**config.mk**
```make
export PLATFORM = ihp-sg13g2
export DESIGN_NAME = general_register_file
export DESIGN_NICKNAME = d
export VERILOG_FILES = /design/src/rtl/general_register_pkg.sv /design/src/rtl/general_register_read_port.sv /design/src/rtl/general_register_file.sv
export SDC_FILE = /design/constraint.sdc
export NUM_CORES = 1
export LEC_CHECK = 0
export BUFFER_PORTS_ARGS = -buffer_cell sg13g2_buf_2
export CAP_MARGIN = 20
export CORE_ASPECT_RATIO = 1.1
export CORE_MARGIN = 20
export CORE_UTILIZATION = 35
export DETAILED_ROUTE_END_ITERATION = 10
export PLACE_DENSITY = 0.56
export RECOVER_POWER = 100
export SYNTH_ARGS = -nofsm -noshare
export SYNTH_HDL_FRONTEND = slang
export SYNTH_SLANG_ARGS = --single-unit
```
**constraint.sdc**
```tcl
create_clock -name clock -period 2.55 [get_ports clock]
set_input_delay 0.255 -clock clock [delete_from_list [all_inputs] [get_ports clock]]
set_output_delay 0.255 -clock clock [all_outputs]
set_load 0.005 [all_outputs]
```
**src/rtl/general_register_pkg.sv**
```systemverilog
// Shared types and select-decode helpers for the w80386dx general register file.
// A register select is a 24-bit one-hot bundle covering AL..BH, AX..DI and EAX..EDI.
package general_register_pkg;

  localparam int DATA_W  = 32;
  localparam int NUM_GPR = 8;

  localparam logic [2:0] EAX = 3'd0;
  localparam logic [2:0] ECX = 3'd1;
  localparam logic [2:0] EDX = 3'd2;
  localparam logic [2:0] EBX = 3'd3;
  localparam logic [2:0] ESP = 3'd4;
  localparam logic [2:0] EBP = 3'd5;
  localparam logic [2:0] ESI = 3'd6;
  localparam logic [2:0] EDI = 3'd7;

  typedef struct packed {
    logic [7:0] byte_sel;
    logic [7:0] word_sel;
    logic [7:0] dword_sel;
  } reg_select_t;

  typedef enum logic [1:0] {
    LANE_LO8,
    LANE_HI8,
    LANE_W16,
    LANE_D32
  } lane_t;

  function automatic logic sel_is_onehot(input reg_select_t sel);
    logic [23:0] bits;
    bits = sel;
    return $countones(bits) == 1;
  endfunction

  // Byte selects 4..7 are AH..BH, which live in bits [15:8] of GPR 0..3.
  function automatic logic [2:0] sel_to_index(input reg_select_t sel);
    logic [2:0] idx;
    idx = '0;
    for (int i = 0; i < 8; i++) begin
      if (sel.dword_sel[i] || sel.word_sel[i]) idx = 3'(i);
      if (sel.byte_sel[i]) idx = {1'b0, 2'(i)};
    end
    return idx;
  endfunction

  function automatic lane_t sel_to_lane(input reg_select_t sel);
    if (|sel.byte_sel) return (|sel.byte_sel[7:4]) ? LANE_HI8 : LANE_LO8;
    if (|sel.word_sel) return LANE_W16;
    return LANE_D32;
  endfunction

  function automatic logic [DATA_W-1:0] lane_merge(input logic [DATA_W-1:0] old,
                                                   input lane_t lane,
                                                   input logic [DATA_W-1:0] data);
    case (lane)
      LANE_LO8: return {old[31:8], data[7:0]};
      LANE_HI8: return {old[31:16], data[7:0], old[7:0]};
      LANE_W16: return {old[31:16], data[15:0]};
      default:  return data;
    endcase
  endfunction

  function automatic logic [DATA_W-1:0] lane_extract(input logic [DATA_W-1:0] src,
                                                     input lane_t lane);
    case (lane)
      LANE_LO8: return {24'd0, src[7:0]};
      LANE_HI8: return {24'd0, src[15:8]};
      LANE_W16: return {16'd0, src[15:0]};
      default:  return src;
    endcase
  endfunction

endpackage

```
**src/rtl/general_register_read_port.sv**
```systemverilog
// One registered read port: select decode, same-cycle write bypass, zero-extension.
// An invalid select still produces a response, with zero data.
module general_register_read_port
  import general_register_pkg::*;
(
  input  logic                           clock,
  input  logic                           reset,
  input  logic                           rd_valid,
  input  reg_select_t                    rd_sel,
  input  logic [NUM_GPR-1:0][DATA_W-1:0] gpr,
  input  logic                           wr_en,
  input  logic [2:0]                     wr_idx,
  input  logic [DATA_W-1:0]              wr_value,
  output logic                           rd_data_valid,
  output logic [DATA_W-1:0]              rd_data,
  output logic                           rd_sel_error
);

  logic              onehot_p0;
  logic [2:0]        idx_p0;
  lane_t             lane_p0;
  logic [DATA_W-1:0] src_p0;
  logic [DATA_W-1:0] data_p0;

  logic              vld_p1;
  logic [DATA_W-1:0] data_p1;

  // Stage p0: decode and bypass against the write landing this same edge
  always_comb begin
    onehot_p0 = sel_is_onehot(rd_sel);
    idx_p0    = sel_to_index(rd_sel);
    lane_p0   = sel_to_lane(rd_sel);
    src_p0    = (wr_en && (wr_idx == idx_p0)) ? wr_value : gpr[idx_p0];
    data_p0   = onehot_p0 ? lane_extract(src_p0, lane_p0) : '0;
  end

  assign rd_sel_error = rd_valid & ~onehot_p0;

  // Stage p1: response register; data holds while no request is pending
  always_ff @(posedge clock) begin
    if (reset) begin
      vld_p1  <= 1'b0;
      data_p1 <= '0;
    end else begin
      vld_p1 <= rd_valid;
      if (rd_valid) data_p1 <= data_p0;
    end
  end

  assign rd_data_valid = vld_p1;
  assign rd_data       = data_p1;

endmodule

```
**src/rtl/general_register_file.sv**
```systemverilog
// Architectural GPR storage (EAX..EDI): one lane-masked write port and
// READ_PORTS registered read ports with write-to-read bypass and select checking.
module general_register_file
  import general_register_pkg::*;
#(
  parameter logic [31:0] RESET_EDX  = 32'h0000_0303,
  parameter int          READ_PORTS = 2
) (
  input  logic                               clock,
  input  logic                               reset,
  input  logic                               wr_valid,
  output logic                               wr_ready,
  input  reg_select_t                        wr_sel,
  input  logic [DATA_W-1:0]                  wr_data,
  input  logic [READ_PORTS-1:0]              rd_valid,
  input  reg_select_t [READ_PORTS-1:0]       rd_sel,
  output logic [READ_PORTS-1:0]              rd_data_valid,
  output logic [READ_PORTS-1:0][DATA_W-1:0]  rd_data,
  output logic                               select_error
);

  logic [NUM_GPR-1:0][DATA_W-1:0] gpr_q;
  logic                           ready_q;
  logic                           err_q;

  logic              wr_accept;
  logic              wr_onehot;
  logic              wr_en;
  logic [2:0]        wr_idx;
  logic [DATA_W-1:0] wr_value;
  logic [READ_PORTS-1:0] rd_err;

  // Masking with reset keeps a write issued in a reset cycle from landing
  assign wr_ready = ready_q & ~reset;

  // Stage p0: write decode and lane merge into the addressed GPR
  always_comb begin
    wr_accept = wr_valid & wr_ready;
    wr_onehot = sel_is_onehot(wr_sel);
    wr_en     = wr_accept & wr_onehot;
    wr_idx    = sel_to_index(wr_sel);
    wr_value  = lane_merge(gpr_q[wr_idx], sel_to_lane(wr_sel), wr_data);
  end

  always_ff @(posedge clock) begin
    if (reset) begin
      ready_q <= 1'b0;
      err_q   <= 1'b0;
      for (int i = 0; i < NUM_GPR; i++)
        gpr_q[i] <= (i == int'(EDX)) ? RESET_EDX : '0;
    end else begin
      ready_q <= 1'b1;
      err_q   <= (wr_accept & ~wr_onehot) | (|rd_err);
      if (wr_en) gpr_q[wr_idx] <= wr_value;
    end
  end

  assign select_error = err_q;

  for (genvar p = 0; p < READ_PORTS; p++) begin : g_rd
    general_register_read_port u_port (
      .clock         (clock),
      .reset         (reset),
      .rd_valid      (rd_valid[p]),
      .rd_sel        (rd_sel[p]),
      .gpr           (gpr_q),
      .wr_en         (wr_en),
      .wr_idx        (wr_idx),
      .wr_value      (wr_value),
      .rd_data_valid (rd_data_valid[p]),
      .rd_data       (rd_data[p]),
      .rd_sel_error  (rd_err[p])
    );
  end

endmodule

```
==> metrics, run 1 <==
Primary FF master, synth dfrbpq_1; Non-Filler Instances 3,164; most common cell after layout, fill and taps aside buf_1; Metal3 routed WL 54.5 mm; clk_skew 0.00813 ns; Yosys top cell area share 37.9%; RSZ-0062 raised after global routing false; Synth cell types 44; share of cells above drive strength 1 9.54%; synth top area cells dfrbpq_1 (38%), mux4_1 (9.6%), o21ai_1 (8.0%), mux2_1 (6.4%), nand3_1 (6.1%); routed length on Metal2 57.3 mm; Skew-Pair Late Insertion Delay 0.28 ns; Critical Path RT 2.69 ns; Final setup viols 0; CORE AREA 0.118 mm²; dpl cells 3,106; via-per-instance ratio 6.83; Clock transition at path regs 0.03 ns; H-tree Lvls 3; Critical Path Source Type primary input; Sequential Power Share 53.3%; Starting Density 35.4%; drt drc 0; vias in the first global route 21,493; ant diodes 0; die area 0.149 mm²; Antenna Nets Post-Route 0; Detailed Routing Iterations Pass 1 5; Final nets 3,267; commonest non-fill, non-tap cells in the layout buf_1 (382), o21ai_1 (370), dfrbpq_1 (324), tiehi (324), nand3_1 (284); Final Critical Period 2.38 ns; post-synthesis instance total 2,516; arrival time worst endpoint 2.53 ns; dpl hpwl 96.9 mm; Comb power frac 8.6%; GRT Total Usage 10.1%; WL final 119 mm; worst reg-to-reg path cell count 8; die width 370 µm; Mapped Area 0.0419 mm²; crit-path max FO 8; power per cell area 268 mW/mm²; setup bufs post-CTS 0; Tap Count 0; CTS sink cnt 324; I/O pin total 177; switching share of total power 18.3%; flops & latches, synth 324; CTS Buf Count 50; Metal4 wire len 7.00 mm; root buf cell buf_16; Resized Gates After CTS 0; status completed; Clk network pwr share 38.1%; cts-stage hold buffer count 0; P_int 10.5 mW; final core occ 40.7%; FF+latch area 0.0159 mm²; Area Growth Syn to Fin 15.0%; sequential fraction of the synthesis area 37.9%; warnings from Yosys 1; Hold Vio Cnt, Final 0; kind of critical path primary input to flop; Vias 21,617; die height 403 µm; first-pass GRT wire length 172 mm; initial antenna violation count 0; max-fanout violation count 0; footprint of the multi-input gates 0.0217 mm²; fillers 7,358; initial DRC count 1,575; Hold Path Depth 3; MaxCap Viol Count 0; Worst slew margin 78.0%; Tightest Hold Check Type primary input to flop; mean post-synth cell area 16.7 µm²; grt total ovfl 0; final slew viol count 0; final period utilization 93.5%; kind of end point of the critical path flop; clock tree buffer depth 3; top cell type by total area after synthesis dfrbpq_1; Leak 4620 nW; row count 95; Worst-Margin Slew 0.552 ns; Routability Congestion 0.537; Worst VDD drop 6.32 mV; CTS tree built; NetSw 2.36 mW; f_max 419 MHz; wire per inst 37.7 µm; I/O Buffers 176; largest net degree at the start of global routing 9
## registers in the layout, summed over array words and instances (netlist names)
register and cells:
g_rd.u_port.rd_data 64, g_rd.u_port.rd_data_valid 2, gpr_q 256, ready_q 1
select_error 1
## final timing paths
check	startpoint	endpoint	slack (ns)
setup / recovery	wr_sel[17]	gpr_q[51]	0.17
hold reg to reg	g_rd[0].u_port.rd_data[20]	g_rd[0].u_port.rd_data[20]	0.28
hold / removal	rd_valid[1]	g_rd[1].u_port.rd_data_valid	0.16
setup reg to reg	ready_q	gpr_q[234]	0.76
## per-layer routing
layer	GRT usage, %	share of wire, %	up-vias
Metal1	-	-	10471
Metal2	23.8	48	10261
Metal3	16.6	46	851
Metal4	0.750	5.9	34
Metal5	0.0591	0.31	-
## final cells by class
| class | count | share of cell area (%) |
|---|---|---|
| Timing Repair Buffer | 610 | 11.1 |
| Sequential cell | 324 | 32.9 |
| Clock inverter | 1 | 0.0226 |
| Clock buffer | 57 | 5.37 |
| Inverter | 51 | 0.580 |
| Multi-Input combinational cell | 1797 | 45.1 |
| Tie cell | 324 | 4.88 |
## critical path: stages
cell and delay [ns]:
buf_2 0.08, xor2_1 0.15, xnor2_1 0.24, mux2_1 0.25
and4_1 0.12, mux2_2 0.14, o21ai_1 0.17, a21oi_1 0.13
buf_8 0.12, nand3_1 0.05, buf_1 0.28, buf_4 0.22
buf_4 0.14, nand3_1 0.09, o21ai_1 0.07
## synthesized netlist by cell type (48+ instances only)
| library cell | count |
|---|---|
| a21oi_1 | 87 |
| nor2_1 | 95 |
| nand3_1 | 284 |
| mux2_1 | 148 |
| nor2b_1 | 54 |
| a22oi_1 | 72 |
| buf_8 | 48 |
| nand2_1 | 151 |
| o21ai_1 | 370 |
| mux4_1 | 106 |
| inv_1 | 50 |
| buf_2 | 75 |
| buf_4 | 54 |
| dfrbpq_1 | 324 |
| a21o_1 | 59 |
| buf_1 | 160 |
| a221oi_1 | 84 |
## power groups by stage
stage          registers (mW)  logic (mW)  clock network [mW]
2_1_floorplan            6.94       0.766                   0
3_3_place_gp             6.94        1.06                   0
3_5_place_dp             6.94        1.08                   0
4_1_cts                  6.88        1.08                4.92
5_1_grt                  6.88        1.19                5.11
6_report                 6.88        1.10                4.92
## cells by family after synthesis
family | count (synthesis) | share of synthesized area, %
buf+inv | 394 | 10.2
compound gates | 675 | 16.6
mux | 255 | 16.1
xor+xnor | 67 | 2.32
simple gates | 800 | 16.9
flops | 324 | 37.9
other cells | 1 | 0.0173
## stage by stage
step	hold slack, ns	setup TNS (ns)	area (µm²)	power [mW]	setup slack, ns
floorplan	0.270	0	44200	7.70	0.469
global placement	0.275	-0.490	46000	8.00	-0.0707
detailed placement	0.277	-0.00955	46000	8.02	-0.00858
CTS	0.117	0	48600	12.9	0.302
global route	0.122	0	48200	13.2	0.0569
finish	0.162	0	48200	12.9	0.165
(Power assumes the default switching activity.)
==> run 2, diff against run 1 <==
--- a/config.mk
+++ b/config.mk
@@ -11,7 +11,7 @@
 export CORE_MARGIN = 20
 export CORE_UTILIZATION = 35
 export DETAILED_ROUTE_END_ITERATION = 10
-export PLACE_DENSITY = 0.56
+export PLACE_DENSITY_LB_ADDON = 0.25
 export RECOVER_POWER = 100
 export SYNTH_ARGS = -nofsm -noshare
 export SYNTH_HDL_FRONTEND = slang
==> constraint.sdc (replaced) <==
create_clock -name clock -period 2.75 [get_ports clock]
set_input_delay 0.275 -clock clock [delete_from_list [all_inputs] [get_ports clock]]
set_output_delay 0.275 -clock clock [all_outputs]
set_load 0.005 [all_outputs]
==> metrics, run 2 (same netlist as run 1, synthesis figures left out) <==
commonest non-fill, non-tap cells in the layout buf_1 (382), o21ai_1 (370), dfrbpq_1 (324), tiehi (324), nand3_1 (284); ant diodes 0; FF+latch area 0.0159 mm²; initial DRC count 1,614; Routability Congestion 0.545; share of cells above drive strength 1 8.77%; worst r2r src ready_q; final period utilization 93.5%; kind of critical path primary input to flop; setup bufs post-CTS 0; final slew viol count 0; Resized Gates After CTS 0; CTS tree built; die area 0.149 mm²; fillers 7,399; f_max 389 MHz; via-per-instance ratio 6.93; final core occ 40.3%; vias in the first global route 21,481; Reg with most FFs gpr_q; Clock transition at path regs 0.03 ns; CORE AREA 0.118 mm²; max-fanout violation count 0; Vias 21,711; row count 95; largest net degree at the start of global routing 9; CTS sink cnt 324; RSZ-0062 raised after global routing false; Post-Layout Inst Area 0.0476 mm²; crit-path max FO 8; Antenna Nets Post-Route 0; clock tree buffer depth 3; power per cell area 252 mW/mm²; Leak 4640 nW; footprint of the multi-input gates 0.0217 mm²; Critical Path RT 2.92 ns; hold_ws 0.175 ns; Setup TNS 0 ns; Critical Path Source Type primary input; drt drc 0; hold endpoint g_rd[1].u_port.rd_data_valid; initial antenna violation count 0; wire per inst 38.5 µm; MaxCap Viol Count 0; Worst slew margin 81.8%; Area after DPL 0.0453 mm²; Largest register FFs 256; first-pass GRT wire length 174 mm; Tap Count 0; most common cell after layout, fill and taps aside buf_1; Final setup viols 0; Detailed Routing Iterations Pass 1 5; reg2reg end gpr_q[73]; Area Growth Syn to Fin 13.7%; CTS Buf Count 50; arrival time worst endpoint 2.74 ns; Tightest Hold Check Type primary input to flop; I/O Buffers 176; Skew-Pair Late Insertion Delay 0.29 ns; dpl hpwl 97.1 mm; Final nets 3,237; GRT Total Usage 10.3%; die width 370 µm; worst slack, placed -0.0516 ns; Starting Density 35.4%; die height 403 µm; worst reg-to-reg path cell count 8; setup ws final 0.180 ns; R2R setup slack 0.96 ns; status completed; WL final 121 mm; clk_skew 0.0115 ns; Final Critical Period 2.57 ns; Worst VDD drop 8.37 mV; grt total ovfl 0; worst min-delay path startpoint rd_valid[1]; Hold Path Depth 3; root buf cell buf_16; kind of end point of the critical path flop; I/O pin total 177; H-tree Lvls 3; Hold Vio Cnt, Final 0; cts-stage hold buffer count 0; Worst-Margin Slew 0.457 ns
## run 2: changes by cell type in the layout (fill, tap and decap cells not counted), sizes merged
cell | before | now
dlygate4sd2 | 1 | 0
buf | 666 | 637
## run 2: worst max path at each step
stage                from    endpoint
6_report        wr_sel[5]   gpr_q[73]
5_1_grt        wr_sel[13]  gpr_q[205]
4_1_cts         wr_sel[5]   gpr_q[94]
3_5_place_dp    wr_sel[5]   gpr_q[65]
3_3_place_gp    wr_sel[5]   gpr_q[65]
2_1_floorplan  wr_sel[17]   gpr_q[15]
## run 2: routing by layer
metal	routed length (µm)	vias to the layer above	part of all wire, %	track usage, %
Metal4	7540	18	6.3	0.661
Metal3	55200	912	46	16.8
Metal1	-	10388	-	-
Metal5	167	-	0.14	0
Metal2	57700	10393	48	24.4
## run 2: worst max-delay path, stage by stage
cell     delay (ns)
buf_2          0.08
xor2_1         0.15
xnor2_1        0.20
xnor2_1        0.16
xnor2_1        0.22
mux2_2         0.23
or4_1          0.24
a21oi_2        0.28
nand3_1        0.33
buf_4          0.19
buf_1          0.18
or2_1          0.15
nand3_1        0.05
## run 2: area by class of cell
| cell class | instances | area share, % |
|---|---|---|
| Clock buffer | 57 | 5.43 |
| Sequential cell | 324 | 33.3 |
| Inverter | 51 | 0.586 |
| Multi-Input combinational cell | 1797 | 45.6 |
| Clock inverter | 1 | 0.0228 |
| Tie cell | 324 | 4.94 |
| Timing Repair Buffer | 580 | 10.1 |
## run 2: report_power, final
group	total, mW	internal, mW	switching (mW)
registers	6.38	6.38	0.000589
logic	1.03	0.377	0.654
clock network	4.58	3.01	1.57
## run 2: stage by stage
stage,total power [mW],instances
after detailed placement,7.44,3076
after floorplan,7.14,2839
after global placement,7.42,3076
after CTS,12.0,3134
after global routing,12.2,3134
final,12.0,3134
==> run 3, diff against run 2 <==
--- a/config.mk
+++ b/config.mk
@@ -6,11 +6,11 @@
 export NUM_CORES = 1
 export LEC_CHECK = 0
 export BUFFER_PORTS_ARGS = -buffer_cell sg13g2_buf_2
-export CAP_MARGIN = 20
 export CORE_ASPECT_RATIO = 1.1
 export CORE_MARGIN = 20
 export CORE_UTILIZATION = 35
 export DETAILED_ROUTE_END_ITERATION = 10
+export MAX_ROUTING_LAYER = Metal4
 export PLACE_DENSITY_LB_ADDON = 0.25
 export RECOVER_POWER = 100
 export SYNTH_ARGS = -nofsm -noshare
==> metrics, run 3 (same netlist as run 1, synthesis figures left out) <==
status completed; Tightest Hold Check Type primary input to flop; MaxCap Viol Count 0; I/O Buffers 176; kind of critical path primary input to flop; R2R setup slack 0.91 ns; Routability Congestion 0.677; Resized Gates After CTS 0; drt drc 0; Final nets 3,237; row count 95; final period utilization 94.0%; arrival time worst endpoint 2.75 ns; share of cells above drive strength 1 8.81%; CTS sink cnt 324; GRT Total Usage 14.2%; initial antenna violation count 0; worst r2r src ready_q; CORE AREA 0.118 mm²; CTS tree built; Worst-Margin Slew 0.477 ns; Starting Density 35.4%; Antenna Nets Post-Route 0; ant diodes 0; grt total ovfl 0; Hold Path Depth 3; worst reg-to-reg path cell count 8; most common cell after layout, fill and taps aside buf_1; Reg with most FFs gpr_q; FF+latch area 0.0159 mm²; f_max 387 MHz; Worst slew margin 81.0%; commonest non-fill, non-tap cells in the layout buf_1 (381), o21ai_1 (370), dfrbpq_1 (324), tiehi (324), nand3_1 (284); clock tree buffer depth 3; Hold Vio Cnt, Final 0; Final Critical Period 2.59 ns; H-tree Lvls 3; reg2reg end gpr_q[73]; Worst VDD drop 8.35 mV; initial DRC count 1,645; Tap Count 0; Detailed Routing Iterations Pass 1 5; Clock transition at path regs 0.03 ns; crit-path max FO 8; Skew-Pair Late Insertion Delay 0.29 ns; first-pass GRT wire length 175 mm; die area 0.149 mm²; dpl hpwl 97.1 mm; die height 403 µm; footprint of the multi-input gates 0.0217 mm²; Setup crit start wr_sel[5]; RSZ-0062 raised after global routing false; Worst Setup EP gpr_q[73]; kind of end point of the critical path flop; I/O pin total 177; fillers 7,400; CTS Buf Count 50; Area Growth Syn to Fin 13.7%; Vias 21,822; hold_ws 0.175 ns; Largest register FFs 256; Area after DPL 0.0453 mm²; Critical Path Source Type primary input; via-per-instance ratio 6.96; Critical Path RT 2.92 ns; wire per inst 38.4 µm; root buf cell buf_16; Final setup viols 0; max-fanout violation count 0; power per cell area 252 mW/mm²; vias in the first global route 21,691; die width 370 µm; largest net degree at the start of global routing 9; setup bufs post-CTS 0; cts-stage hold buffer count 0; Post-Layout Inst Area 0.0476 mm²; Leak 4640 nW; WL final 120 mm; clk_skew 0.0128 ns; final slew viol count 0
## run 3: how the worst min path moves through the flow
stage	startpoint	endpoint	slack, ns
global placement	g_rd[0].u_port.rd_data[25]	g_rd[0].u_port.rd_data[25]	0.27
finish	rd_valid[1]	g_rd[1].u_port.rd_data_valid	0.18
detailed placement	g_rd[0].u_port.rd_data[31]	g_rd[0].u_port.rd_data[31]	0.28
floorplan	g_rd[0].u_port.rd_data[31]	g_rd[0].u_port.rd_data[31]	0.27
global route	rd_valid[1]	g_rd[1].u_port.rd_data_valid	0.14
CTS	rd_valid[1]	g_rd[1].u_port.rd_data_valid	0.13
## run 3: area by class of cell
class	instances	area share [%]
sequential	324	33.3
inverter	51	0.587
timing repair buffer	580	10.0
tie	324	4.94
clock inverter	1	0.0229
clock buffer	57	5.43
multi-input combinational	1797	45.7
## run 3: metrics by stage
stage | TNS (ns) | setup slack, ns | total power [mW] | instances | utilization (%)
global route | 0 | 0.0186 | 12.2 | 3134 | 40.3
detailed placement | -0.657 | -0.0516 | 7.44 | 3076 | 38.3
CTS | 0 | 0.284 | 12.0 | 3134 | 40.5
floorplan | 0 | 0.649 | 7.14 | 2839 | -
finish | 0 | 0.164 | 12.0 | 3134 | 40.3
global placement | 0 | 0.0290 | 7.42 | 3076 | 38.3
## run 3: worst max-delay path: stages
cell and delay (ns):
buf_2 0.08, xor2_1 0.15, xnor2_1 0.20, xnor2_1 0.16, xnor2_1 0.22, mux2_2 0.23
or4_1 0.24, a21oi_2 0.29, nand3_1 0.33, buf_4 0.19, buf_1 0.19, or2_1 0.15
nand3_1 0.05
## run 3: layer usage
metal | up-vias | wire [µm] | track usage, %
Metal1 | 10397 | - | -
Metal2 | 10536 | 57600 | 24.6
Metal3 | 889 | 55500 | 16.8
Metal4 | 0 | 7320 | 0.473
Metal5 | - | 0 | -
## run 3: power breakdown
part / switching (mW) / total, mW / internal [mW]
Combinational: 0.655 / 1.03 / 0.377
Clock: 1.57 / 4.59 / 3.01
Sequential: 0.000562 / 6.38 / 6.38
